The PDK used here is ASAP7 with modified .lib files: the timing, capacitance and power values were changed, while the .lef, .gds and wire RC files are unchanged. All results below are for the modified .lib, and differ from what the original PDK gives.

===== src/rtl/pipe_adder_pkg.sv =====
// Shared constants and helpers for the segmented pipelined adder/subtractor.
// Covers the default geometry, stage-count derivation, configuration check and flag math.
package pipe_adder_pkg;

    localparam int unsigned DEF_W   = 32;
    localparam int unsigned DEF_SEG = 8;

    function automatic int unsigned calc_nseg(input int unsigned w, input int unsigned seg);
        return (seg == 0) ? 0 : w / seg;
    endfunction

    // The segment must be non-empty, no wider than the operand, and divide it exactly.
    function automatic bit seg_cfg_ok(input int unsigned w, input int unsigned seg);
        return (seg >= 1) && (seg <= w) && ((w % seg) == 0);
    endfunction

    function automatic logic signed_ovf(input logic a_msb, input logic b_msb, input logic r_msb);
        return (a_msb == b_msb) && (r_msb != a_msb);
    endfunction

endpackage


===== src/rtl/pipe_adder_stage.sv =====
// One elastic pipeline stage: adds a single SEG-bit segment with the incoming carry,
// shifts the pending operand bits down and appends the new bits to the lower result.
module pipe_adder_stage
    import pipe_adder_pkg::*;
#(
    parameter int unsigned SEG  = 8,
    parameter int unsigned LO_W = 0,
    parameter int unsigned HI_W = 24
) (
    input  logic                        clk,
    input  logic                        reset,
    input  logic                        flush,
    input  logic                        up_vld,
    output logic                        up_rdy,
    output logic                        dn_vld,
    input  logic                        dn_rdy,
    input  logic                        carry_in,
    input  logic [1:0]                  sgn_in,
    input  logic [SEG+LO_W+HI_W-1:0]    a_in,
    input  logic [SEG+LO_W+HI_W-1:0]    b_in,
    input  logic [SEG+LO_W+HI_W-1:0]    lo_in,
    output logic                        carry_out,
    output logic [1:0]                  sgn_out,
    output logic [SEG+LO_W+HI_W-1:0]    a_out,
    output logic [SEG+LO_W+HI_W-1:0]    b_out,
    output logic [SEG+LO_W+HI_W-1:0]    lo_out
);

    localparam int unsigned W = SEG + LO_W + HI_W;
    localparam logic [W-1:0] ONES    = '1;
    localparam logic [W-1:0] HI_MASK = ONES >> (W - HI_W);
    localparam logic [W-1:0] LO_MASK = ONES >> (W - LO_W);

    logic           vld_reg;
    logic           carry_reg;
    logic [1:0]     sgn_reg;
    logic [W-1:0]   a_reg;
    logic [W-1:0]   b_reg;
    logic [W-1:0]   lo_reg;

    logic [SEG:0]   seg_sum;
    logic [W-1:0]   a_next;
    logic [W-1:0]   b_next;
    logic [W-1:0]   lo_next;
    logic           rdy;

    assign seg_sum = {1'b0, a_in[SEG-1:0]} + {1'b0, b_in[SEG-1:0]} + {{SEG{1'b0}}, carry_in};

    // Operand buses stay right-aligned: the next stage always adds bits [SEG-1:0].
    assign a_next  = (a_in >> SEG) & HI_MASK;
    assign b_next  = (b_in >> SEG) & HI_MASK;
    assign lo_next = (lo_in & LO_MASK) | (W'(seg_sum[SEG-1:0]) << LO_W);

    assign rdy    = !vld_reg || dn_rdy;
    assign up_rdy = rdy;

    always_ff @(posedge clk or posedge reset) begin
        if (reset) begin
            vld_reg   <= 1'b0;
            carry_reg <= 1'b0;
            sgn_reg   <= 2'b00;
            a_reg     <= '0;
            b_reg     <= '0;
            lo_reg    <= '0;
        end else if (flush) begin
            vld_reg <= 1'b0;
        end else if (rdy) begin
            vld_reg <= up_vld;
            if (up_vld) begin
                carry_reg <= seg_sum[SEG];
                sgn_reg   <= sgn_in;
                a_reg     <= a_next;
                b_reg     <= b_next;
                lo_reg    <= lo_next;
            end
        end
    end

    assign dn_vld    = vld_reg;
    assign carry_out = carry_reg;
    assign sgn_out   = sgn_reg;
    assign a_out     = a_reg;
    assign b_out     = b_reg;
    assign lo_out    = lo_reg;

endmodule


===== src/rtl/pipe_adder_p.sv =====
// Segmented pipelined adder/subtractor with per-stage valid/ready backpressure.
// NSEG stages each add one segment; carry, pending operands and signs ride along.
module pipe_adder_p
    import pipe_adder_pkg::*;
#(
    parameter int unsigned W   = DEF_W,
    parameter int unsigned SEG = DEF_SEG
) (
    input  logic            clk,
    input  logic            reset,
    input  logic            flush,
    input  logic            in_vld,
    output logic            in_rdy,
    input  logic            sub,
    input  logic [W-1:0]    x_0,
    input  logic [W-1:0]    x_1,
    output logic            out_vld,
    input  logic            out_rdy,
    output logic [W-1:0]    result,
    output logic            c_out,
    output logic            ovf
);

    localparam int unsigned NSEG = calc_nseg(W, SEG);

    generate
        if (!seg_cfg_ok(W, SEG)) begin : g_bad_cfg
            $error("pipe_adder_p: W must be a nonzero multiple of SEG");
        end
    endgenerate

    logic           vld_bus   [0:NSEG];
    logic           rdy_bus   [0:NSEG];
    logic           carry_bus [0:NSEG];
    logic [1:0]     sgn_bus   [0:NSEG];
    logic [W-1:0]   a_bus     [0:NSEG];
    logic [W-1:0]   b_bus     [0:NSEG];
    logic [W-1:0]   lo_bus    [0:NSEG];
    logic [W-1:0]   b_prime;
    logic           unused_tail;

    // Subtraction is A + ~B + 1: invert B and seed the carry chain with sub.
    assign b_prime      = sub ? ~x_1 : x_1;
    assign vld_bus[0]   = in_vld;
    assign carry_bus[0] = sub;
    assign sgn_bus[0]   = {x_0[W-1], b_prime[W-1]};
    assign a_bus[0]     = x_0;
    assign b_bus[0]     = b_prime;
    assign lo_bus[0]    = '0;
    assign rdy_bus[NSEG] = out_rdy;
    assign in_rdy       = rdy_bus[0];

    generate
        for (genvar gi = 0; gi < NSEG; gi++) begin : g_stage
            pipe_adder_stage #(
                .SEG  (SEG),
                .LO_W (gi * SEG),
                .HI_W (W - (gi + 1) * SEG)
            ) u_stage (
                .clk       (clk),
                .reset     (reset),
                .flush     (flush),
                .up_vld    (vld_bus[gi]),
                .up_rdy    (rdy_bus[gi]),
                .dn_vld    (vld_bus[gi+1]),
                .dn_rdy    (rdy_bus[gi+1]),
                .carry_in  (carry_bus[gi]),
                .sgn_in    (sgn_bus[gi]),
                .a_in      (a_bus[gi]),
                .b_in      (b_bus[gi]),
                .lo_in     (lo_bus[gi]),
                .carry_out (carry_bus[gi+1]),
                .sgn_out   (sgn_bus[gi+1]),
                .a_out     (a_bus[gi+1]),
                .b_out     (b_bus[gi+1]),
                .lo_out    (lo_bus[gi+1])
            );
        end
    endgenerate

    // The last stage has no pending operand bits; its buses are always zero.
    assign unused_tail = ^{a_bus[NSEG], b_bus[NSEG]};

    assign out_vld = vld_bus[NSEG];
    assign result  = lo_bus[NSEG];
    assign c_out   = carry_bus[NSEG];
    assign ovf     = signed_ovf(sgn_bus[NSEG][1], sgn_bus[NSEG][0], lo_bus[NSEG][W-1]);

endmodule


===== config.mk =====
export PLATFORM = asap7
export DESIGN_NAME = pipe_adder_p
export DESIGN_NICKNAME = d
export VERILOG_FILES = /design/src/rtl/pipe_adder_pkg.sv /design/src/rtl/pipe_adder_stage.sv /design/src/rtl/pipe_adder_p.sv
export SDC_FILE = /design/constraint.sdc
export NUM_CORES = 1
export LEC_CHECK = 0
export BUFFER_PORTS_ARGS = -buffer_cell BUFx4_ASAP7_75t_R
export CAP_MARGIN = 20
export CELL_PAD_IN_SITES_DETAIL_PLACEMENT = 2
export CELL_PAD_IN_SITES_GLOBAL_PLACEMENT = 2
export CORE_MARGIN = 3
export CORE_UTILIZATION = 40
export CORNER = WC
export DETAILED_ROUTE_END_ITERATION = 16
export GPL_ROUTABILITY_DRIVEN = 0
export PLACE_DENSITY = 0.83
export SLEW_MARGIN = 30
export SYNTH_ARGS = -nofsm -noshare
export SYNTH_HDL_FRONTEND = slang
export SYNTH_HIERARCHICAL = 1
export SYNTH_MINIMUM_KEEP_SIZE = 0
export SYNTH_SLANG_ARGS = --single-unit
export WC_NLDM_LIB_FILES = /design/modified/asap7sc7p5t_AO_RVT_SS_nldm_211120.lib /design/modified/asap7sc7p5t_INVBUF_RVT_SS_nldm_220122.lib /design/modified/asap7sc7p5t_OA_RVT_SS_nldm_211120.lib /design/modified/asap7sc7p5t_SIMPLE_RVT_SS_nldm_211120.lib /design/modified/asap7sc7p5t_SEQ_RVT_SS_nldm_220123.lib

===== constraint.sdc =====
# times in ps, capacitances in fF
create_clock -name clk -period 512 [get_ports clk]
set_input_delay 76.8 -clock clk [delete_from_list [all_inputs] [get_ports clk]]
set_output_delay 76.8 -clock clk [all_outputs]
set_load 1 [all_outputs]

===== asap7_excerpts/config.mk =====
# Excerpt of asap7/config.mk
# A value set with ?= is a default, which the design's own settings replace.
export DONT_USE_CELLS          = *x1p*_ASAP7* *xp*_ASAP7*
export DONT_USE_CELLS          += SDF* ICG*
export MIN_ROUTING_LAYER       ?= M2
export MIN_CLK_ROUTING_LAYER   ?= M4
export MAX_ROUTING_LAYER       ?= M7

===== asap7_excerpts/tech.lef =====
# Excerpt of asap7/lef/asap7_tech_1x_201209.lef
LAYER M2
  TYPE ROUTING ;
  DIRECTION HORIZONTAL ;
  WIDTH 0.018 ;
  PITCH 0.045 0.036 ;
END M2
LAYER M3
  TYPE ROUTING ;
  DIRECTION VERTICAL ;
  PITCH 0.036 ;
  WIDTH 0.018 ;
END M3
LAYER M4
  TYPE ROUTING ;
  DIRECTION HORIZONTAL ;
  PITCH 0.048 ;
  WIDTH 0.024 ;
END M4
LAYER M5
  TYPE ROUTING ;
  DIRECTION VERTICAL ;
  PITCH 0.048 ;
  WIDTH 0.024 ;
END M5
LAYER M6
  TYPE ROUTING ;
  DIRECTION HORIZONTAL ;
  PITCH 0.064 ;
  WIDTH 0.032 ;
END M6
LAYER M7
  TYPE ROUTING ;
  DIRECTION VERTICAL ;
  PITCH 0.064 ;
  WIDTH 0.032 ;
  TYPE ROUTING ;
  DIRECTION VERTICAL ;
END M7
# Excerpt of asap7/lef/asap7sc7p5t_28_R_1x_220121a.lef
SITE asap7sc7p5t
  CLASS CORE ;
  SIZE 0.054 BY 0.270 ;
END asap7sc7p5t

===== asap7_excerpts/setRC.tcl =====
# Excerpt of asap7/setRC.tcl
# kohm/um and fF/um, for estimates until the routed wires are extracted.
set_layer_rc -layer M2 -resistance 4.62311E-02 -capacitance 1.84542E-01
set_layer_rc -layer M3 -resistance 3.63251E-02 -capacitance 1.53955E-01
set_layer_rc -layer M4 -resistance 2.03083E-02 -capacitance 1.89434E-01
set_layer_rc -layer M5 -resistance 1.93005E-02 -capacitance 1.71593E-01
set_layer_rc -layer M6 -resistance 1.18619E-02 -capacitance 1.76146E-01
set_layer_rc -layer M7 -resistance 1.25311E-02 -capacitance 1.47030E-01
set_wire_rc -signal -resistance 3.23151E-02 -capacitance 1.73323E-01
set_wire_rc -clock -resistance 5.13971E-02 -capacitance 1.44549E-01

===== asap7_excerpts/modified/cells.lib =====
/* Modified .lib (not the original ASAP7 values) */
/* Excerpt of the modified library that the flow read. It holds, for a selection of cell families,
   the type with the most total area after synthesis of the first run. It also covers part of the
   worst setup path after layout of the first run. Delay tables are given for some arcs of that
   path, cut to the rows and columns near its slews and loads. Where several tables fit an arc's
   edges, the slowest sets its delay; tables that set no delay on this path are left out. Further
   tables are examples, with their first few index points only. All files have the units and
   conditions of the first. Everything else is left out. */
/* /design/modified/asap7sc7p5t_AO_RVT_SS_nldm_211120.lib (modified) */
library (asap7sc7p5t_AO_RVT_SS_nldm_211120) {
  delay_model : table_lookup;
  capacitive_load_unit (1,ff);
  leakage_power_unit : "1pW";
  time_unit : "1ps";
  voltage_unit : "1V";
  input_threshold_pct_fall : 50;
  input_threshold_pct_rise : 50;
  nom_voltage : 0.63;
  output_threshold_pct_fall : 50;
  output_threshold_pct_rise : 50;
  slew_lower_threshold_pct_fall : 10;
  slew_lower_threshold_pct_rise : 10;
  slew_upper_threshold_pct_fall : 90;
  slew_upper_threshold_pct_rise : 90;
  lu_table_template (delay_template_7x7_x1) {
    variable_1 : input_net_transition;
    variable_2 : total_output_net_capacitance;
  }
  cell (AO21x1_ASAP7_75t_R) {
    area : 0.08748;
    leakage_power () {
      value : 3207.1;
    }
    pin (Y) {
      direction : output;
      function : "(A1 * A2) + (B)";
      max_capacitance : 46.08;
    }
    pin (A1) {
      direction : input;
      capacitance : 0.355009;
    }
    pin (A2) {
      direction : input;
      capacitance : 0.364494;
    }
    pin (B) {
      direction : input;
      capacitance : 0.365107;
    }
  }
  cell (AOI211x1_ASAP7_75t_R) {
    area : 0.17496;
    pin (Y) {
      direction : output;
      function : "(!A1 * !B * !C) + (!A2 * !B * !C)";
      max_capacitance : 46.08;
      timing () {
        related_pin : "A1";
        timing_sense : negative_unate;
        timing_type : combinational;
        cell_rise (delay_template_7x7_x1) {
          index_1 ("20, 40");
          index_2 ("0.72, 1.44, 2.88");
          values ( \
            "27.1956, 35.2753, 51.2748", \
            "31.2768, 39.7881, 55.854" \
          );
        }
      }
    }
    pin (A1) {
      direction : input;
      capacitance : 0.524904;
    }
    pin (A2) {
      direction : input;
      capacitance : 0.581575;
    }
    pin (B) {
      direction : input;
      capacitance : 0.56588;
    }
    pin (C) {
      direction : input;
      capacitance : 0.624042;
    }
  }
}
/* /design/modified/asap7sc7p5t_INVBUF_RVT_SS_nldm_220122.lib (modified) */
library (asap7sc7p5t_INVBUF_RVT_SS_nldm_211120) {
  lu_table_template (delay_template_7x7_x1) {
    variable_1 : input_net_transition;
    variable_2 : total_output_net_capacitance;
  }
  power_lut_template (power_template_7x7_x1) {
    variable_1 : input_transition_time;
    variable_2 : total_output_net_capacitance;
  }
  cell (BUFx2_ASAP7_75t_R) {
    area : 0.0729;
    leakage_power () {
      value : 3998.11;
    }
    pin (Y) {
      direction : output;
      function : "A";
      max_capacitance : 92.16;
      timing () {
        related_pin : "A";
        timing_sense : positive_unate;
        timing_type : combinational;
        cell_rise (delay_template_7x7_x1) {
          index_1 ("5, 10, 20");
          index_2 ("1.44, 2.88");
          values ( \
            "17.8172, 21.6845", \
            "19.2021, 23.0867", \
            "21.8248, 25.6744" \
          );
        }
      }
      internal_power () {
        related_pin : "A";
        rise_power (power_template_7x7_x1) {
          index_1 ("5, 10");
          index_2 ("1.44, 2.88, 5.76");
          values ( \
            "0.158843, 0.166078, 0.17174", \
            "0.156648, 0.16364, 0.169362" \
          );
        }
      }
    }
    pin (A) {
      direction : input;
      capacitance : 0.39507;
    }
  }
  cell (INVx1_ASAP7_75t_R) {
    area : 0.04374;
    leakage_power () {
      value : 1485.03;
    }
    pin (Y) {
      direction : output;
      function : "!A";
      max_capacitance : 46.08;
      timing () {
        related_pin : "A";
        timing_sense : negative_unate;
        timing_type : combinational;
        cell_fall (delay_template_7x7_x1) {
          index_1 ("20, 40, 80, 160");
          index_2 ("0.72, 1.44, 2.88, 5.76");
          values ( \
            "13.5877, 17.6085, 24.7439, 38.9837", \
            "18.3222, 24.0042, 32.5627, 46.79", \
            "24.7091, 32.9, 44.9084, 62.5709", \
            "33.4368, 44.7472, 61.2942, 86.3656" \
          );
        }
      }
    }
    pin (A) {
      direction : input;
      capacitance : 0.549828;
    }
  }
}
/* /design/modified/asap7sc7p5t_OA_RVT_SS_nldm_211120.lib (modified) */
library (asap7sc7p5t_OA_RVT_SS_nldm_211120) {
  lu_table_template (delay_template_7x7_x1) {
    variable_1 : input_net_transition;
    variable_2 : total_output_net_capacitance;
  }
  power_lut_template (power_template_7x7_x1) {
    variable_1 : input_transition_time;
    variable_2 : total_output_net_capacitance;
  }
  cell (OA21x2_ASAP7_75t_R) {
    area : 0.10206;
    leakage_power () {
      value : 3444.04;
    }
    pin (Y) {
      direction : output;
      function : "(A1 * B) + (A2 * B)";
      max_capacitance : 92.16;
      internal_power () {
        related_pin : "B";
        when : "(!A1 * A2)";
        rise_power (power_template_7x7_x1) {
          index_1 ("5, 10, 20");
          index_2 ("1.44, 2.88, 5.76");
          values ( \
            "0.0963578, 0.100591, 0.104534", \
            "0.0950096, 0.0990934, 0.103105", \
            "0.0927325, 0.0964306, 0.100437" \
          );
        }
      }
    }
    pin (A1) {
      direction : input;
      capacitance : 0.430924;
    }
    pin (A2) {
      direction : input;
      capacitance : 0.456056;
    }
    pin (B) {
      direction : input;
      capacitance : 0.446551;
    }
  }
  cell (OA31x2_ASAP7_75t_R) {
    area : 0.2187;
    pin (Y) {
      direction : output;
      function : "(A1 * B1) + (A2 * B1) + (A3 * B1)";
      max_capacitance : 92.16;
      timing () {
        related_pin : "A3";
        timing_sense : positive_unate;
        timing_type : combinational;
        cell_rise (delay_template_7x7_x1) {
          index_1 ("40, 80, 160");
          index_2 ("1.44, 2.88, 5.76");
          values ( \
            "45.9256, 51.807, 61.9485", \
            "56.8532, 62.9547, 73.2404", \
            "72.4554, 78.8969, 89.3817" \
          );
        }
      }
    }
    pin (A1) {
      direction : input;
      capacitance : 0.689766;
    }
    pin (A2) {
      direction : input;
      capacitance : 0.693344;
    }
    pin (A3) {
      direction : input;
      capacitance : 0.843436;
    }
    pin (B1) {
      direction : input;
      capacitance : 0.391573;
    }
  }
}
/* /design/modified/asap7sc7p5t_SIMPLE_RVT_SS_nldm_211120.lib (modified) */
library (asap7sc7p5t_SIMPLE_RVT_SS_nldm_211120) {
  lu_table_template (delay_template_7x7_x1) {
    variable_1 : input_net_transition;
    variable_2 : total_output_net_capacitance;
  }
  cell (AND2x2_ASAP7_75t_R) {
    area : 0.08748;
    leakage_power () {
      value : 3297.35;
    }
    pin (Y) {
      direction : output;
      function : "(A * B)";
      max_capacitance : 92.16;
      timing () {
        related_pin : "A";
        timing_sense : positive_unate;
        timing_type : combinational;
        cell_rise (delay_template_7x7_x1) {
          index_1 ("5, 10, 20");
          index_2 ("1.44, 2.88, 5.76");
          values ( \
            "35.4145, 42.5155, 55.0225", \
            "37.1991, 44.2966, 56.8124", \
            "40.4776, 47.553, 60.0649" \
          );
        }
      }
    }
    pin (A) {
      direction : input;
      capacitance : 0.402746;
    }
    pin (B) {
      direction : input;
      capacitance : 0.441349;
    }
  }
  cell (FAx1_ASAP7_75t_R) {
    area : 0.20412;
    pin (CON) {
      direction : output;
      function : "(!A * !B) + (!A * !CI) + (!B * !CI)";
      max_capacitance : 46.08;
      timing () {
        related_pin : "CI";
        timing_sense : negative_unate;
        timing_type : combinational;
        when : "(!A * B)";
        cell_rise (delay_template_7x7_x1) {
          index_1 ("20, 40");
          index_2 ("1.44, 2.88");
          values ( \
            "46.521, 67.4159", \
            "53.2454, 74.3525" \
          );
        }
      }
    }
    pin (SN) {
      direction : output;
      function : "(A * B * !CI) + (A * !B * CI) + (!A * B * CI) + (!A * !B * !CI)";
      max_capacitance : 46.08;
    }
    pin (A) {
      direction : input;
      capacitance : 1.31151;
    }
    pin (B) {
      direction : input;
      capacitance : 1.43502;
    }
    pin (CI) {
      direction : input;
      capacitance : 1.08896;
    }
  }
  cell (MAJx2_ASAP7_75t_R) {
    area : 0.13122;
    leakage_power () {
      value : 3174.97;
    }
    pin (Y) {
      direction : output;
      function : "(A * B) + (A * C) + (B * C)";
      max_capacitance : 92.16;
    }
    pin (A) {
      direction : input;
      capacitance : 0.433586;
    }
    pin (B) {
      direction : input;
      capacitance : 0.816059;
    }
    pin (C) {
      direction : input;
      capacitance : 0.688444;
    }
  }
  cell (NAND2x1_ASAP7_75t_R) {
    area : 0.08748;
    leakage_power () {
      value : 2223.38;
    }
    pin (Y) {
      direction : output;
      function : "(!A) + (!B)";
      max_capacitance : 46.08;
      timing () {
        related_pin : "A";
        timing_sense : negative_unate;
        timing_type : combinational;
        cell_rise (delay_template_7x7_x1) {
          index_1 ("5, 10, 20");
          index_2 ("0.72, 1.44, 2.88");
          values ( \
            "18.8702, 24.8537, 36.5686", \
            "20.943, 26.9779, 38.7414", \
            "25.4027, 31.401, 43.1649" \
          );
        }
      }
    }
    pin (A) {
      direction : input;
      capacitance : 0.82316;
    }
    pin (B) {
      direction : input;
      capacitance : 0.822755;
    }
  }
  cell (NOR2x1_ASAP7_75t_R) {
    area : 0.08748;
    leakage_power () {
      value : 3043.19;
    }
    pin (Y) {
      direction : output;
      function : "(!A * !B)";
      max_capacitance : 46.08;
      timing () {
        related_pin : "A";
        timing_sense : negative_unate;
        timing_type : combinational;
        cell_rise (delay_template_7x7_x1) {
          index_1 ("5, 10");
          index_2 ("0.72, 1.44");
          values ( \
            "10.598, 14.132", \
            "11.8384, 15.3987" \
          );
        }
      }
    }
    pin (A) {
      direction : input;
      capacitance : 0.648741;
    }
    pin (B) {
      direction : input;
      capacitance : 0.659401;
    }
  }
  cell (OR2x2_ASAP7_75t_R) {
    area : 0.08748;
    leakage_power () {
      value : 3074.77;
    }
    pin (Y) {
      direction : output;
      function : "(A) + (B)";
      max_capacitance : 92.16;
      timing () {
        related_pin : "A";
        timing_sense : positive_unate;
        timing_type : combinational;
        cell_rise (delay_template_7x7_x1) {
          index_1 ("5, 10");
          index_2 ("1.44, 2.88");
          values ( \
            "22.529, 27.1116", \
            "24.1553, 28.7336" \
          );
        }
      }
    }
    pin (A) {
      direction : input;
      capacitance : 0.316933;
    }
    pin (B) {
      direction : input;
      capacitance : 0.32617;
    }
  }
  cell (TIELOx1_ASAP7_75t_R) {
    area : 0.04374;
    leakage_power () {
      value : 3.36063;
    }
    pin (L) {
      direction : output;
      function : "0";
    }
  }
  cell (XOR2x2_ASAP7_75t_R) {
    area : 0.16038;
    leakage_power () {
      value : 3489.02;
    }
    pin (Y) {
      direction : output;
      function : "(A * !B) + (!A * B)";
      max_capacitance : 92.16;
      timing () {
        related_pin : "A";
        timing_sense : positive_unate;
        timing_type : combinational;
        when : "!B";
        cell_rise (delay_template_7x7_x1) {
          index_1 ("5, 10");
          index_2 ("1.44, 2.88, 5.76");
          values ( \
            "23.9735, 28.4046, 36.0394", \
            "25.0306, 29.4522, 37.0816" \
          );
        }
      }
    }
    pin (A) {
      direction : input;
      capacitance : 0.610024;
    }
    pin (B) {
      direction : input;
      capacitance : 0.648832;
    }
  }
}
/* /design/modified/asap7sc7p5t_SEQ_RVT_SS_nldm_220123.lib (modified) */
library (asap7sc7p5t_SEQ_RVT_SS_nldm_220123) {
  lu_table_template (delay_template_7x7) {
    variable_1 : input_net_transition;
    variable_2 : total_output_net_capacitance;
  }
  power_lut_template (passive_power_template_7x1) {
    variable_1 : input_transition_time;
  }
  cell (DFFASRHQNx1_ASAP7_75t_R) {
    area : 0.37908;
    leakage_power () {
      value : 8008.78;
    }
    pin (QN) {
      direction : output;
      function : "IQN";
      max_capacitance : 46.08;
      timing () {
        related_pin : "CLK";
        timing_sense : non_unate;
        timing_type : rising_edge;
        cell_rise (delay_template_7x7) {
          index_1 ("10, 20, 40");
          index_2 ("0.72, 1.44, 2.88");
          values ( \
            "72.6179, 80.2747, 92.9446", \
            "76.1131, 83.7772, 96.4487", \
            "82.6391, 90.2838, 102.953" \
          );
        }
      }
    }
    pin (CLK) {
      direction : input;
      capacitance : 0.386244;
      internal_power () {
        when : "(!D * !RESETN * !SETN * !QN)";
        rise_power (passive_power_template_7x1) {
          index_1 ("5, 10");
          values ( \
            "0.152833, 0.151701" \
          );
        }
      }
    }
    pin (D) {
      direction : input;
      capacitance : 0.469752;
    }
    pin (RESETN) {
      direction : input;
      capacitance : 0.626582;
    }
    pin (SETN) {
      direction : input;
      capacitance : 0.913505;
    }
    ff (IQN,IQNN) {
      clear : "!SETN";
      clocked_on : "CLK";
      next_state : "!D";
      preset : "!RESETN";
    }
  }
}

Results with the modified .lib:
# == Word level (Yosys, flattened, before mapping) ==
# Cells that the tools add are included.
# classes
n_eq_ne,2
mux,9
reduce_logical,17
add_sub_neg,8
bitwise,5
# op_table
cell,n
$add A8 B8 Y9,4
$add A9 B1 Y9,4
$mux W32,1
$not A32 Y32,1
$or A24 B32 Y32,1
$or A16 B24 Y24,1
$or A8 B16 Y16,1
$reduce_and A3 Y1,4
$mux W1,8
$reduce_bool A2 Y1,4
$logic_not A1 Y1,4
$logic_or A1 B1 Y1,4
$eq A1 B1 Y1,1
$logic_and A1 B1 Y1,1
$ne A1 B1 Y1,1
$not A1 Y1,1
# word_totals
output_inout_bits,36
register_bits,192
input_bits,70
elab_cells,63

# == Logic depth before layout (Yosys ltp) ==
# Gate-level depths: netlist of the first run.
# depth
depth_word,7
depth_mapped,12
depth_no_buf,11

# == Hierarchy ==
# The synthesis of the first run kept the hierarchy.
# modules_own_cells
module,cells_per_inst,seq_area_each_um2,area_each_um2,n_inst
pipe_adder_stage at g_stage[0].u_stage,350,22.745,46.889,1
pipe_adder_stage at g_stage[1].u_stage,324,19.712,42.501,1
pipe_adder_stage at g_stage[2].u_stage,298,16.680,38.025,1
pipe_adder_stage at g_stage[3].u_stage,272,13.647,33.505,1
pipe_adder_p,41,0.000,5.803,1

# == Worst setup path before layout of the first run ==
# Ideal clock, no wire load.
# synth_path
path_kind,input -> register
from,input port sub
to,register g_stage[0].u_stage.carry_reg
t_arrival_ps,482.7
setup_ps,9.7
slack_ps,19.6
n_path_buf,2
t_required_ps,502.3
stages,11
path_cell_list,BUFx2 > XOR2x2 > FAx1 > INVx2 > FAx1 > INVx1 > MAJx2 > MAJx2 > AO21x1 > AO221x1 > BUFx2
# synth_rtl
item,line,text
"start, declared",pipe_adder_p.sv:14,"input logic sub,"
"end signal, assigned",pipe_adder_stage.sv:70,carry_reg <= seg_sum[SEG];
"end, declared",pipe_adder_stage.sv:35,logic carry_reg;

# == Final worst setup path of the first run ==
# layout_path
from,register g_stage[1].u_stage.a_reg[0]
to,register g_stage[2].u_stage.lo_reg[22]
# layout_via
elab_chain_len,3
# layout_lines
item,line,text
"start, declared",pipe_adder_stage.sv:37,logic [W-1:0] a_reg;
"start signal, assigned",pipe_adder_stage.sv:72,a_reg <= a_next;
$add A8 B8 Y9,pipe_adder_stage.sv:47,"assign seg_sum = {1'b0, a_in[SEG-1:0]} + {1'b0, b_in[SEG-1:0]} + {{SEG{1'b0}}, carry_in};"
$add A9 B1 Y9,pipe_adder_stage.sv:47,
$or A16 B24 Y24,pipe_adder_stage.sv:52,assign lo_next = (lo_in & LO_MASK) | (W'(seg_sum[SEG-1:0]) << LO_W);
"end signal, assigned",pipe_adder_stage.sv:74,lo_reg <= lo_next;
"end, declared",pipe_adder_stage.sv:39,logic [W-1:0] lo_reg;
# No other way between the ends.
# A chain may end at the register's enable or synchronous reset.

# == The excerpt's cells in the synthesized netlist of the first run ==
# synth_cell_usage
lib_cell,n,area_um2
DFFASRHQNx1,192,72.783
BUFx2,263,19.173
OA21x2,172,17.554
OR2x2,165,14.434
INVx1,214,9.360
XOR2x2,53,8.500
MAJx2,27,3.543
AND2x2,32,2.799
NAND2x1,22,1.925
FAx1,8,1.633
AO21x1,13,1.137
NOR2x1,9,0.787
OA31x2,2,0.437
AOI211x1,2,0.350
TIELOx1,5,0.219
types not in the excerpt (17),106,12.087
total,1285,166.722

# == Slew, load and delay along the final worst setup path of the first run ==
# With extracted wires. A load is pins plus wire; the timer also models wire resistance, so a delay can differ from the table's value at that load.
# layout_launch
path_kind,register -> register
launch_clock_arrival_ps,82.2
# layout_path_arcs
lib_cell,pins,edges,input_wire_delay_ps,in_slew_ps,fanout,output_load_fF,cell_delay_ps,out_arrival_ps
DFFASRHQNx1,CLK -> QN,rise -> rise,0.0,18.2,1,0.63,74.6,156.7
INVx1,A -> Y,rise -> fall,0.0,26.2,2,2.03,22.6,179.4
FAx1,B -> CON,fall -> rise,0.1,27.1,1,1.16,48.5,228.0
INVx2,A -> Y,rise -> fall,0.1,72.9,2,1.92,25.0,253.1
FAx1,CI -> CON,fall -> rise,0.1,27.2,2,1.94,56.1,309.3
INVx1,A -> Y,rise -> fall,0.3,96.4,1,0.83,27.8,337.4
MAJx2,C -> Y,fall -> fall,0.1,29.9,1,0.92,51.8,389.2
MAJx2,C -> Y,fall -> fall,0.1,18.2,4,2.24,53.7,443.1
AOI211x1,A1 -> Y,fall -> rise,0.2,26.2,1,0.93,30.8,474.2
OA31x2,A3 -> Y,rise -> rise,0.1,40.4,1,0.62,42.7,516.9
# layout_path_end
t_arrival_ps,517.0
t_required_ps,563.3
slack_ps,46.3

Results with the modified .lib:
==> results of run 1 <==
-- layer usage --
metal	share of wire, %	track usage [%]	up-vias
M4	9.8	2.837	74
M7	0	0	-
M3	46	11.02	302
M6	0	0	0
M1	-	-	3607
M2	40	12.60	5205
M5	4.1	2.046	2
-- worst max-delay path by stage --
stage / from / end
after global placement: sub / g_stage[0].u_stage/carry_out$_DFFE_PP0P_
after global routing: g_stage[1].u_stage/a_out[0]$_DFFE_PP0P_ / g_stage[2].u_stage/lo_out[22]$_DFFE_PP0P_
final: g_stage[1].u_stage/a_out[0]$_DFFE_PP0P_ / g_stage[2].u_stage/lo_out[22]$_DFFE_PP0P_
after detailed placement: sub / g_stage[0].u_stage/carry_out$_DFFE_PP0P_
after floorplan: sub / g_stage[0].u_stage/carry_out$_DFFE_PP0P_
after CTS: g_stage[1].u_stage/a_out[0]$_DFFE_PP0P_ / g_stage[2].u_stage/lo_out[22]$_DFFE_PP0P_
-- sequential cells by signal (all words and copies together) (netlist names) --
signal / cells
g_stage.u_stage/lo_out: 80
g_stage.u_stage/dn_vld: 4
g_stage.u_stage/b_out: 48
g_stage.u_stage/carry_out: 4
g_stage.u_stage/a_out: 48
g_stage.u_stage/sgn_out: 8
-- power by group --
group | switching (mW) | leakage (nW) | internal [mW]
Sequential | 0.0249 | 1000 | 0.321
Combinational | 0.171 | 1840 | 0.239
Clock | 0.130 | 207 | 0.145
Total | 0.326 | 3050 | 0.705
-- layout by cell type (no fill, tap or decap), types with 7 or more instances in the layout --
cell type                  n
INVx2_ASAP7_75t_R         10
TIEHIx1_ASAP7_75t_R      192
NOR2x1_ASAP7_75t_R         9
XNOR2x2_ASAP7_75t_R       15
OR4x1_ASAP7_75t_R          7
BUFx4_ASAP7_75t_R        106
OR2x2_ASAP7_75t_R        165
XOR2x2_ASAP7_75t_R        53
FAx1_ASAP7_75t_R           8
AND2x2_ASAP7_75t_R        32
OA21x2_ASAP7_75t_R       172
INVx1_ASAP7_75t_R        210
AO21x1_ASAP7_75t_R        13
AND3x1_ASAP7_75t_R        16
OAI21x1_ASAP7_75t_R        8
OA211x2_ASAP7_75t_R       15
BUFx3_ASAP7_75t_R         13
BUFx10_ASAP7_75t_R        16
MAJx2_ASAP7_75t_R         27
DFFASRHQNx1_ASAP7_75t_R  192
OR3x1_ASAP7_75t_R         10
NAND2x1_ASAP7_75t_R       22
-- metrics by stage --
stage,hold slack (ps),cell area [sq um]
after floorplan,87.78,159.6
after CTS,28.18,177.6
final,12.21,178.1
after detailed placement,99.35,171.5
after global placement,99.27,171.5
after global routing,4.286,178.1
-- area by class of cell --
class	count	share of cell area, %
flip-flops and latches	192	40.86
tie cells	192	4.714
multi-input cells	595	35.89
clock inverters	15	1.490
clock buffers	17	1.891
inverters	221	5.525
repair buffers	124	7.309
well taps	142	2.324
-- critical path, cell delays in order (launching register included) --
cell and delay [ps]:
DFFASRHQNx1_ASAP7_75t_R 75, INVx1_ASAP7_75t_R 23, FAx1_ASAP7_75t_R 48, INVx2_ASAP7_75t_R 25, FAx1_ASAP7_75t_R 56, INVx1_ASAP7_75t_R 28, MAJx2_ASAP7_75t_R 52, MAJx2_ASAP7_75t_R 54
AOI211x1_ASAP7_75t_R 31, OA31x2_ASAP7_75t_R 43
==> metrics list, run 1 <==
* Max Transition Viols Final: 0
* # DRC: 0
- In this run the critical register-to-register path is captured at g_stage[2].u_stage/lo_out[22]$_DFFE_PP0P_.
- Syn. warnings: 36
- Antenna viol nets, final: 0
* Die width: ~25 um
- From synthesis to final layout, the design area changed by 17.54%.
- Static leakage: ~3100 nW
- CTS tree: built
- The longest clock path from root to sink contains 2 buffers.
- Buffers inserted to repair hold after CTS numbered 0.
- The layout has about 2,400 filler cells.
- For the worst flop-to-flop path, the logic depth is 9.
- Once routing completed, OpenROAD measured the worst setup slack at around 46 ps.
- Overall power after layout: approximately 1.0 mW
- Count of buffers from port buffering: roughly 110
- Entering global routing, the biggest net connects between 50 and 60 pins.
- Post-Place Worst Slack: between 10 and 15 ps
- From bottom edge to top edge, the die measures around 25 um.
- Setup violations remaining at the end of the flow were counted as 0.
- Share of the clock period used by the worst path: about nine tenths
- The clock drives between 150 and 200 sinks.
- M2 Routed Length: 1227 um
- Count of max-cap constraint violations: 0
- For this configuration, the core starts out at a cell density of 40.67%.
- Inst Count DP: roughly 1,500
- Once detailed placement completed, the half-perimeter wirelength came to ~2400 um.
- For the pin with the worst max-slew slack, the measured transition is ~180 ps.
* Non-filler cells in the finished layout: ~1,500
- Setup repair after global routing left no endpoint under its margin.
- For the worst-skew pair, the clock arrives at the later sink with an insertion delay of about 83 ps.
- Clock-pin slew of the registers on the worst-case setup and hold paths: around 18 ps
- The number of hold violations in the final report came to 0.
* Final core area utilization: 47.80%
- CTS resizes: 0
- The worst pin sits at a relative slew slack of between 40% and 50%.
- Die Outline Area: approximately 650 sq um
- Worst EP arrival: 517 ps
* Kind of launch point of the worst setup path: flop
* Max frequency: about 2100 MHz
- Clock tree synthesis selected as its root buffer the cell BUFx4_ASAP7_75t_R.
- Ratio of routed vias to standard cells: 6.135
* Outcome: finished, final reports clean
- The multi-input combinational cells in the finished layout cover a total of 63.93 sq um.
- Worst voltage drop across the vdd grid: roughly 2300 uV
* Fraction of layout cells with a size suffix above 1: around half
* Storage element area: 72.78 sq um
* Post-Syn Instances: about 1,100
- After the first detailed-routing iteration, the DRC count stood at 155.
- Element type at the critical path end: flop
- Each instance of the synthesized netlist takes up on average about 0.14 sq um.
* Routed M3 length: 1404 um
- The via count of the first global-routing pass is 9,178.
* Net count, final: approximately 1,400
* Total setup buffers inserted after CTS: 0
* Top-Level Pins: 106
- After synthesis the cells add up to 151.6 sq um.
* Total Routing Usage GR: under 10%
- Maximum fanout along the worst path: 4
- For flop-to-flop paths, the worst setup slack is between 40 and 50 ps.
- Count of vias placed by the detailed router: approximately 9,200
* Crit path time final: between 400 and 500 ps
* Setup TNS: 0 ps
- The worst hold path belongs to the class input port to asynchronous set/reset pin.
- Final routed wire length divided by cell count: ~2.0 um
- Site row count: roughly 70
- WL M4: approximately 300 um
- Clock buffers created by TritonCTS: 17
* Global-route wire length before repair: around 4800 um
- Drt first pass iters: 4
- The worst register-to-register path begins at g_stage[1].u_stage/a_out[0]$_DFFE_PP0P_.
- Total length of routed wires: around 3100 um
* Overflow left after global routing: 0
- Data required time of the critical path: 563 ps
- The critical path in this run is classified as flop to flop.
* Clk_skew: ~5.7 ps
- Standard cell core area: 372.7 sq um
* Power per cell area: slightly below 6000 nW/um^2
- CTS built an H-tree with a depth of 4.
- Antenna diodes: 0
No activity file was read; power rests on OpenSTA's default activity.
==> run 2, diff against run 1 <==
--- a/config.mk
+++ b/config.mk
@@ -9,6 +9,7 @@
 export CAP_MARGIN = 20
 export CELL_PAD_IN_SITES_DETAIL_PLACEMENT = 2
 export CELL_PAD_IN_SITES_GLOBAL_PLACEMENT = 2
+export CORE_ASPECT_RATIO = 1.75
 export CORE_MARGIN = 3
 export CORE_UTILIZATION = 40
 export CORNER = WC
Results with the modified .lib:
==> run 2 against run 1 <==
  * Sequential cell count did not move
  * Clock power is 26% higher
  * Combinational power decreased by 1%
  * Cell count up 2.9%
  * Setup slack worse by 15 ps
  * First-iteration DRC count shrank 37%
  * Largest power group unchanged
  * Fmax is 3.2% lower
  * Global-route usage fell by 0.30 points
==> metrics list, run 2 (synthesized netlist as in run 1, its figures left out) <==
- The run finished with clean final reports.
* Worst-Margin Slew: approximately 180 ps
* Slowest cell on crit path: DFFASRHQNx1_ASAP7_75t_R
- The repair_antennas step left the layout with diodes totalling 0.
- The critical path runs through a total of 9 cells.
- The number of hold violations in the final report is 0.
- Total Routing Usage GR: ~5.5%
- WL M4: 283 um
- Net count, final: between 1,000 and 1,500
- Buffers inserted during clock tree synthesis total 17.
- Net switching power: roughly 320 uW
- Maximum fanout along the worst path: 4
* Largest stage delay on the critical path: around 74 ps
- CTS built an H-tree with a depth of 4.
- After detailed routing, the average wire length per cell comes to between 1.5 and 2 um.
* Min-delay worst type: input port to asynchronous set/reset pin
* Clk_skew: around 6.3 ps
- Worst hold slack: 32.84 ps
- The number of max-slew violations in the final report is 0.
- In the layout the commonest cells are INVx1_ASAP7_75t_R, DFFASRHQNx1_ASAP7_75t_R, TIEHIx1_ASAP7_75t_R, OA21x2_ASAP7_75t_R, OR2x2_ASAP7_75t_R.
- After clock tree synthesis, the repair step resized 0 gates.
* Kind of launch point of the worst setup path: flop
- During I/O placement, the number of pins put on the boundary was 106.
- Element type at the critical path end: flop
* CTS tree: built
- Total setup buffers inserted after CTS: 0
- Die Y-Extent: 31.75 um
- For this run, the top clock speed supported by timing is around 2100 MHz.
- VDD sags by at most about 2400 uV.
- Max FFs per register: 80
- The initial utilization of the core area, before any placement, comes to 40.66%.
* Count of max-cap constraint violations: 0
- Entering global routing, the biggest net connects 61 pins.
- CTS placed an instance of BUFx8_ASAP7_75t_R at the clock tree root.
- From synthesis to final layout, the design area changed by 18.61%.
- Ratio of routed vias to standard cells: ~5.8
* Cell-by-cell listing of the critical path: INVx1 -> FAx1 -> INVx2 -> FAx1 -> INVx1 -> MAJx2 -> MAJx2 -> AOI211x1 -> OA31x2
- Clock Latency Late Sink: between 70 and 80 ps
- Worst Setup Path Type: flop to flop
* Layout filler cell count: between 2,000 and 2,500
- Count of vias placed by the detailed router: between 8,000 and 9,000
- Most frequent standard cell in the layout excluding fill and tap cells: INVx1_ASAP7_75t_R
* Hold bufs inserted after CTS: 0
- Setup repair after global routing left no endpoint under its margin.
- Die width: about 21 um
* DRC violation total after the first TritonRoute iteration: 98
* Maximum count of clock buffers along a single path: 2
- Summed over all failing endpoints, the final setup total negative slack is 0 ps.
- Setup violations remaining at the end of the flow were counted as 0.
- Global-route wire length before repair: ~4700 um
* Total length of routed wires: 2919 um
- Share of the clock period used by the worst path: 93.96%
- Of the total power, combinational logic draws 37.1%.
- The pre-antenna-repair detailed-routing pass consisted of 3 iterations.
- The floorplan has 94 rows.
- STA puts the critical path data arrival time at approximately 520 ps.
- Proportion of power drawn by the clock network: between 30% and 40%
* Via count of the first global-routing pass: between 9,000 and 10,000
- Data required time of the critical path: 551 ps
* Internal power: around 800 uW
- The count of nets left with antenna violations once routing finished came out at 0.
* CP top delay family: adder cells
- The tree built by TritonCTS fans out to about 190 sinks.
* Die Outline Area: around 660 sq um
- Fraction of power spent switching nets: between 20% and 30%
- Count of buffers from port buffering: between 100 and 150
- # DRC: 0
- After clock tree synthesis, the clock-pin slew on the worst setup and hold paths is ~14 ps.
- Total half-perimeter wirelength after legalization and detailed placement: about 2400 um
- Power spread over the standard cell area amounts to just over 6000 nW/um^2.
* Slew Limit Headroom: between 40% and 50%
* M2 Routed Length: about 1100 um
- The clock period could shrink to approximately 480 ps.
- The post-route netlist has 48.23% of its cells at a drive strength greater than 1.
- The routed design uses approximately 1500 um of M3 wire.
- Static leakage: between 3000 and 4000 nW
- Per report_power, the sequential group accounts for a little under a third of the total.
- Worst Path Buf+Inv: 3
- Overflow left after global routing: 0
* Cells on worst reg2reg path: 9
* Standard cell core area: about 370 sq um
## run 2: cell count changes in the layout (fill, tap and decap cells not counted), sizes merged
cell     change
CKINVDC      -4
INV          +3
BUF          -1
## run 2: area by class of cell
| cell class | instances | area, sq um | area share [%] |
|---|---|---|---|
| clock buffer | 18 | 5.424 | 3.017 |
| clock inverter | 14 | 1.473 | 0.8191 |
| inverter | 221 | 9.842 | 5.474 |
| multi-input combinational | 595 | 63.93 | 35.56 |
| sequential | 192 | 72.78 | 40.49 |
| tap | 188 | 5.482 | 3.049 |
| tie | 192 | 8.398 | 4.672 |
| timing repair buffer | 122 | 12.44 | 6.918 |
## run 2: final timing paths
check / start / endpoint / slack (ps)
worst min register to register: g_stage[2].u_stage/lo_out[17]$_DFFE_PP0P_ / g_stage[2].u_stage/lo_out[17]$_DFFE_PP0P_ / 99
worst min-delay path: reset / g_stage[3].u_stage/lo_out[12]$_DFFE_PP0P_ / 33
min in group clk: in_vld / g_stage[0].u_stage/dn_vld$_DFFE_PP0P_ / 43
worst max register to register: g_stage[0].u_stage/carry_out$_DFFE_PP0P_ / g_stage[1].u_stage/lo_out[14]$_DFFE_PP0P_ / 31
worst max-delay path: g_stage[0].u_stage/carry_out$_DFFE_PP0P_ / g_stage[1].u_stage/lo_out[14]$_DFFE_PP0P_ / 31
max in group asynchronous: reset / g_stage[2].u_stage/a_out[1]$_DFFE_PP0P_ / 370
## run 2: power groups by stage
stage	Combinational (mW)	Clock, mW	Sequential (mW)
after floorplan	0.333	0	0.348
after global placement	0.406	0	0.349
after detailed placement	0.414	0	0.351
after CTS	0.416	0.352	0.349
after global routing	0.438	0.363	0.352
final	0.409	0.346	0.348
## run 2: stage by stage
| step | util, % | setup slack (ps) | power [mW] | instances | cell area, sq um |
|---|---|---|---|---|---|
| detailed placement | 46.37 | 7.926 | 0.7651 | 1510 | 172.9 |
| global placement | 46.37 | 26.44 | 0.7545 | 1510 | 172.9 |
| CTS | 48.22 | 18.12 | 1.117 | 1542 | 179.8 |
| floorplan | - | 19.65 | 0.6809 | 1260 | 159.6 |
| global route | 48.22 | 2.444 | 1.153 | 1542 | 179.8 |
| finish | 48.22 | 30.91 | 1.103 | 1542 | 179.8 |
## run 2: per-layer routing
| metal | up-vias | track usage [%] | part of all wire (%) |
|---|---|---|---|
| M7 | - | 0 | 0 |
| M6 | 0 | 0 | 0 |
| M5 | 0 | 1.479 | 2.2 |
| M4 | 44 | 2.926 | 9.7 |
| M3 | 229 | 11.51 | 50 |
| M2 | 5057 | 10.90 | 38 |
| M1 | 3603 | - | - |
==> run 3, diff against run 2 <==
--- a/config.mk
+++ b/config.mk
@@ -5,6 +5,7 @@
 export SDC_FILE = /design/constraint.sdc
 export NUM_CORES = 1
 export LEC_CHECK = 0
+export ABC_AREA = 1
 export BUFFER_PORTS_ARGS = -buffer_cell BUFx4_ASAP7_75t_R
 export CAP_MARGIN = 20
 export CELL_PAD_IN_SITES_DETAIL_PLACEMENT = 2
@@ -15,7 +16,7 @@
 export CORNER = WC
 export DETAILED_ROUTE_END_ITERATION = 16
 export GPL_ROUTABILITY_DRIVEN = 0
-export PLACE_DENSITY = 0.83
+export PLACE_DENSITY = 0.84
 export SLEW_MARGIN = 30
 export SYNTH_ARGS = -nofsm -noshare
 export SYNTH_HDL_FRONTEND = slang
Results with the modified .lib:
==> run 3 against run 2 <==
  * Critical path depth is 1 lower
  * Worst hold slack worse by 2.0 ps
  * Via count is 1.4% lower
  * Non-clock buffer count is 4 lower
  * Synthesized area is 13% higher
  * Die area is 9.7% higher
  * Synthesized cell count is 25% higher
  * Critical path type unchanged
  * Largest cell class unchanged
  * Highest routed layer unchanged
==> metrics list, run 3 <==
- The run finished with clean final reports.
* Total length of routed wires: approximately 2900 um
* Total setup buffers inserted after CTS: 0
* Overflow left after global routing: 0
- Min-delay worst type: input port to flop
- IR analysis of the VDD net gives a maximum drop of 2598 uV.
- The tool flagged a number of max-cap violations equal to 0.
- Number of hold violations in the final report: 0
* Fraction of power spent switching nets: 32.04%
* Internal power: 785.0 uW
* Per-instance average area after synthesis: approximately 0.13 sq um
- Worst Setup Path Type: flop to flop
* Worst hold slack: ~31 ps
- Syn. warnings: 36
* Die Outline Area: 721.1 sq um
- Area growth from synthesis to layout: 8.488%
- The longest clock path from root to sink contains 2 buffers.
- Global routing consumed, over all layers together, under 10% of the routing resources.
- Measured against its own limit, the worst slew margin works out to 50.62%.
* Static leakage: approximately 3200 nW
* Combined area of the multi-input logic cells: 65.90 sq um
- Final number of setup-violating endpoints: 0
* Top-Level Pins: about 110
* Layout filler cell count: between 2,000 and 3,000
- Netlist area before placement: approximately 170 sq um
* Effective utilization at floorplan: 40.70%
- TritonCTS built the clock tree.
- Proportion of power drawn by the clock network: 30.1%
* Worst EP arrival: ~470 ps
* Net switching power: roughly 370 uW
* CTS resizes: 0
- Ratio of routed vias to standard cells: around 5.3
* Antenna viol nets, final: 0
* Storage element area: a little over 70 sq um
- Max frequency: 2340 MHz
- Max Transition Viols Final: 0
- Clock-pin slew was measured on the worst setup and hold paths at 14 ps.
- Entering global routing, the biggest net connects 74 pins.
- Setup repair after global routing missed its margin: no
- Share of total power in sequential cells: around 31%
- The cell count after synthesis came out at around 1,300.
- Kind of launch point of the worst setup path: flop
- After detailed routing, the average wire length per cell comes to between 1.5 and 2 um.
- The total area inside the core boundary comes to ~420 sq um.
- The repair_antennas step left the layout with diodes totalling 0.
- Crit path time final: about 430 ps
- Detailed placement ended at an HPWL of 2354 um.
- Setup TNS: 0 ps
* Fraction of layout cells with a size suffix above 1: 15.91%
* # DRC: 0
* Clock buffers created by TritonCTS: 17
- Data required time of the critical path: 550 ps
* Worst-Margin Slew: between 150 and 200 ps
- At the end of the flow, the number of nets in the layout was around 1,500.
- The first global-routing pass estimated around 4800 um of wire.
- Share of the clock period used by the worst path: a little over four fifths
* Drt first pass iters: 4
- The floorplan has 100 rows.
- Clk_skew: between 6 and 7 ps
* Element type at the critical path end: flop
- Count of vias placed by the detailed router: slightly below 9,000
* Share of total power in combinational logic: around 39%
- Most frequent standard cell in the layout excluding fill and tap cells: INVx1_ASAP7_75t_R
- From left edge to right edge, the die measures 21.63 um.
- Clock tree synthesis selected as its root buffer the cell BUFx8_ASAP7_75t_R.
- Via count of the first global-routing pass: 9,574
- For this design, the CTS-stage hold fixing added 0 buffers.
* Reg2reg setup slack: 85 ps
* Clock Latency Late Sink: approximately 75 ps
- Die Y-Extent: ~33 um
- CTS sink cnt: about 190
- CTS HTree Levels: 4
- DRC violation total after the first TritonRoute iteration: roughly 110
* Maximum fanout along the worst path: 3
- During placement, the flow inserted port buffers numbering about 110.
* Commonest cells after routing, fill and taps aside: INVx1_ASAP7_75t_R, NOR2x1_ASAP7_75t_R, DFFASRHQNx1_ASAP7_75t_R, TIEHIx1_ASAP7_75t_R, AO21x1_ASAP7_75t_R
- Power per cell area: 6254 nW/um^2
- Max FFs per register: 80
## run 3: worst paths after layout
path,start,to,cells past startpoint
max,g_stage[0].u_stage/a_out[0]$_DFFE_PP0P_,g_stage[1].u_stage/lo_out[14]$_DFFE_PP0P_,8
min,flush,g_stage[3].u_stage/dn_vld$_DFFE_PP0P_,2
max reg2reg,g_stage[0].u_stage/a_out[0]$_DFFE_PP0P_,g_stage[1].u_stage/lo_out[14]$_DFFE_PP0P_,8
min reg2reg,g_stage[3].u_stage/carry_out$_DFFE_PP0P_,g_stage[3].u_stage/carry_out$_DFFE_PP0P_,3
max in group asynchronous,reset,g_stage[0].u_stage/a_out[16]$_DFFE_PP0P_,3
min in group asynchronous,reset,g_stage[3].u_stage/lo_out[14]$_DFFE_PP0P_,2
## run 3: worst max-delay path: stages, from the launching register on
cell and delay (ps):
DFFASRHQNx1_ASAP7_75t_R 83, INVx1_ASAP7_75t_R 25, FAx1_ASAP7_75t_R 65, INVx1_ASAP7_75t_R 44
FAx1_ASAP7_75t_R 67, NOR3x1_ASAP7_75t_R 34, NOR2x1_ASAP7_75t_R 18, XNOR2x2_ASAP7_75t_R 39
OAI21x1_ASAP7_75t_R 15
## run 3: final cells by class
cell class / count / share of cell area, %
flip-flops and latches: 192 / 39.25
multi-input cells: 637 / 35.54
inverters: 300 / 7.273
repair buffers: 118 / 6.518
tie cells: 192 / 4.529
well taps: 200 / 3.145
clock buffers: 19 / 2.964
clock inverters: 13 / 0.7784
## run 3: metrics by stage
stage	cell area [sq um]	std cells	setup WS [ps]	utilization [%]	power [mW]
after floorplan	178.9	1530	115.2	-	0.8137
after global placement	178.5	1639	85.62	42.51	0.8105
after detailed placement	178.5	1639	79.48	42.51	0.8220
after CTS	185.4	1671	76.59	44.16	1.178
after global routing	185.4	1671	62.78	44.16	1.221
final	185.4	1671	84.59	44.16	1.160
## run 3: layer usage
| metal | vias to the layer above | track usage (%) | part of all wire, % | wire length (um) |
|---|---|---|---|---|
| M7 | - | 0 | 0 | 0 |
| M1 | 3750 | - | - | - |
| M6 | 0 | 0 | 0 | 0 |
| M2 | 4811 | 10.37 | 39 | 1103 |
| M3 | 201 | 9.950 | 48 | 1373 |
| M5 | 0 | 1.477 | 2.8 | 79 |
| M4 | 43 | 2.886 | 10 | 295 |
## run 3: power by group through the flow
stage,sequential (mW),clock [mW],combinational (mW)
floorplan,0.349,0,0.464
global placement,0.356,0,0.455
detailed placement,0.358,0,0.464
CTS,0.356,0.355,0.466
global route,0.362,0.366,0.494
finish,0.355,0.349,0.456
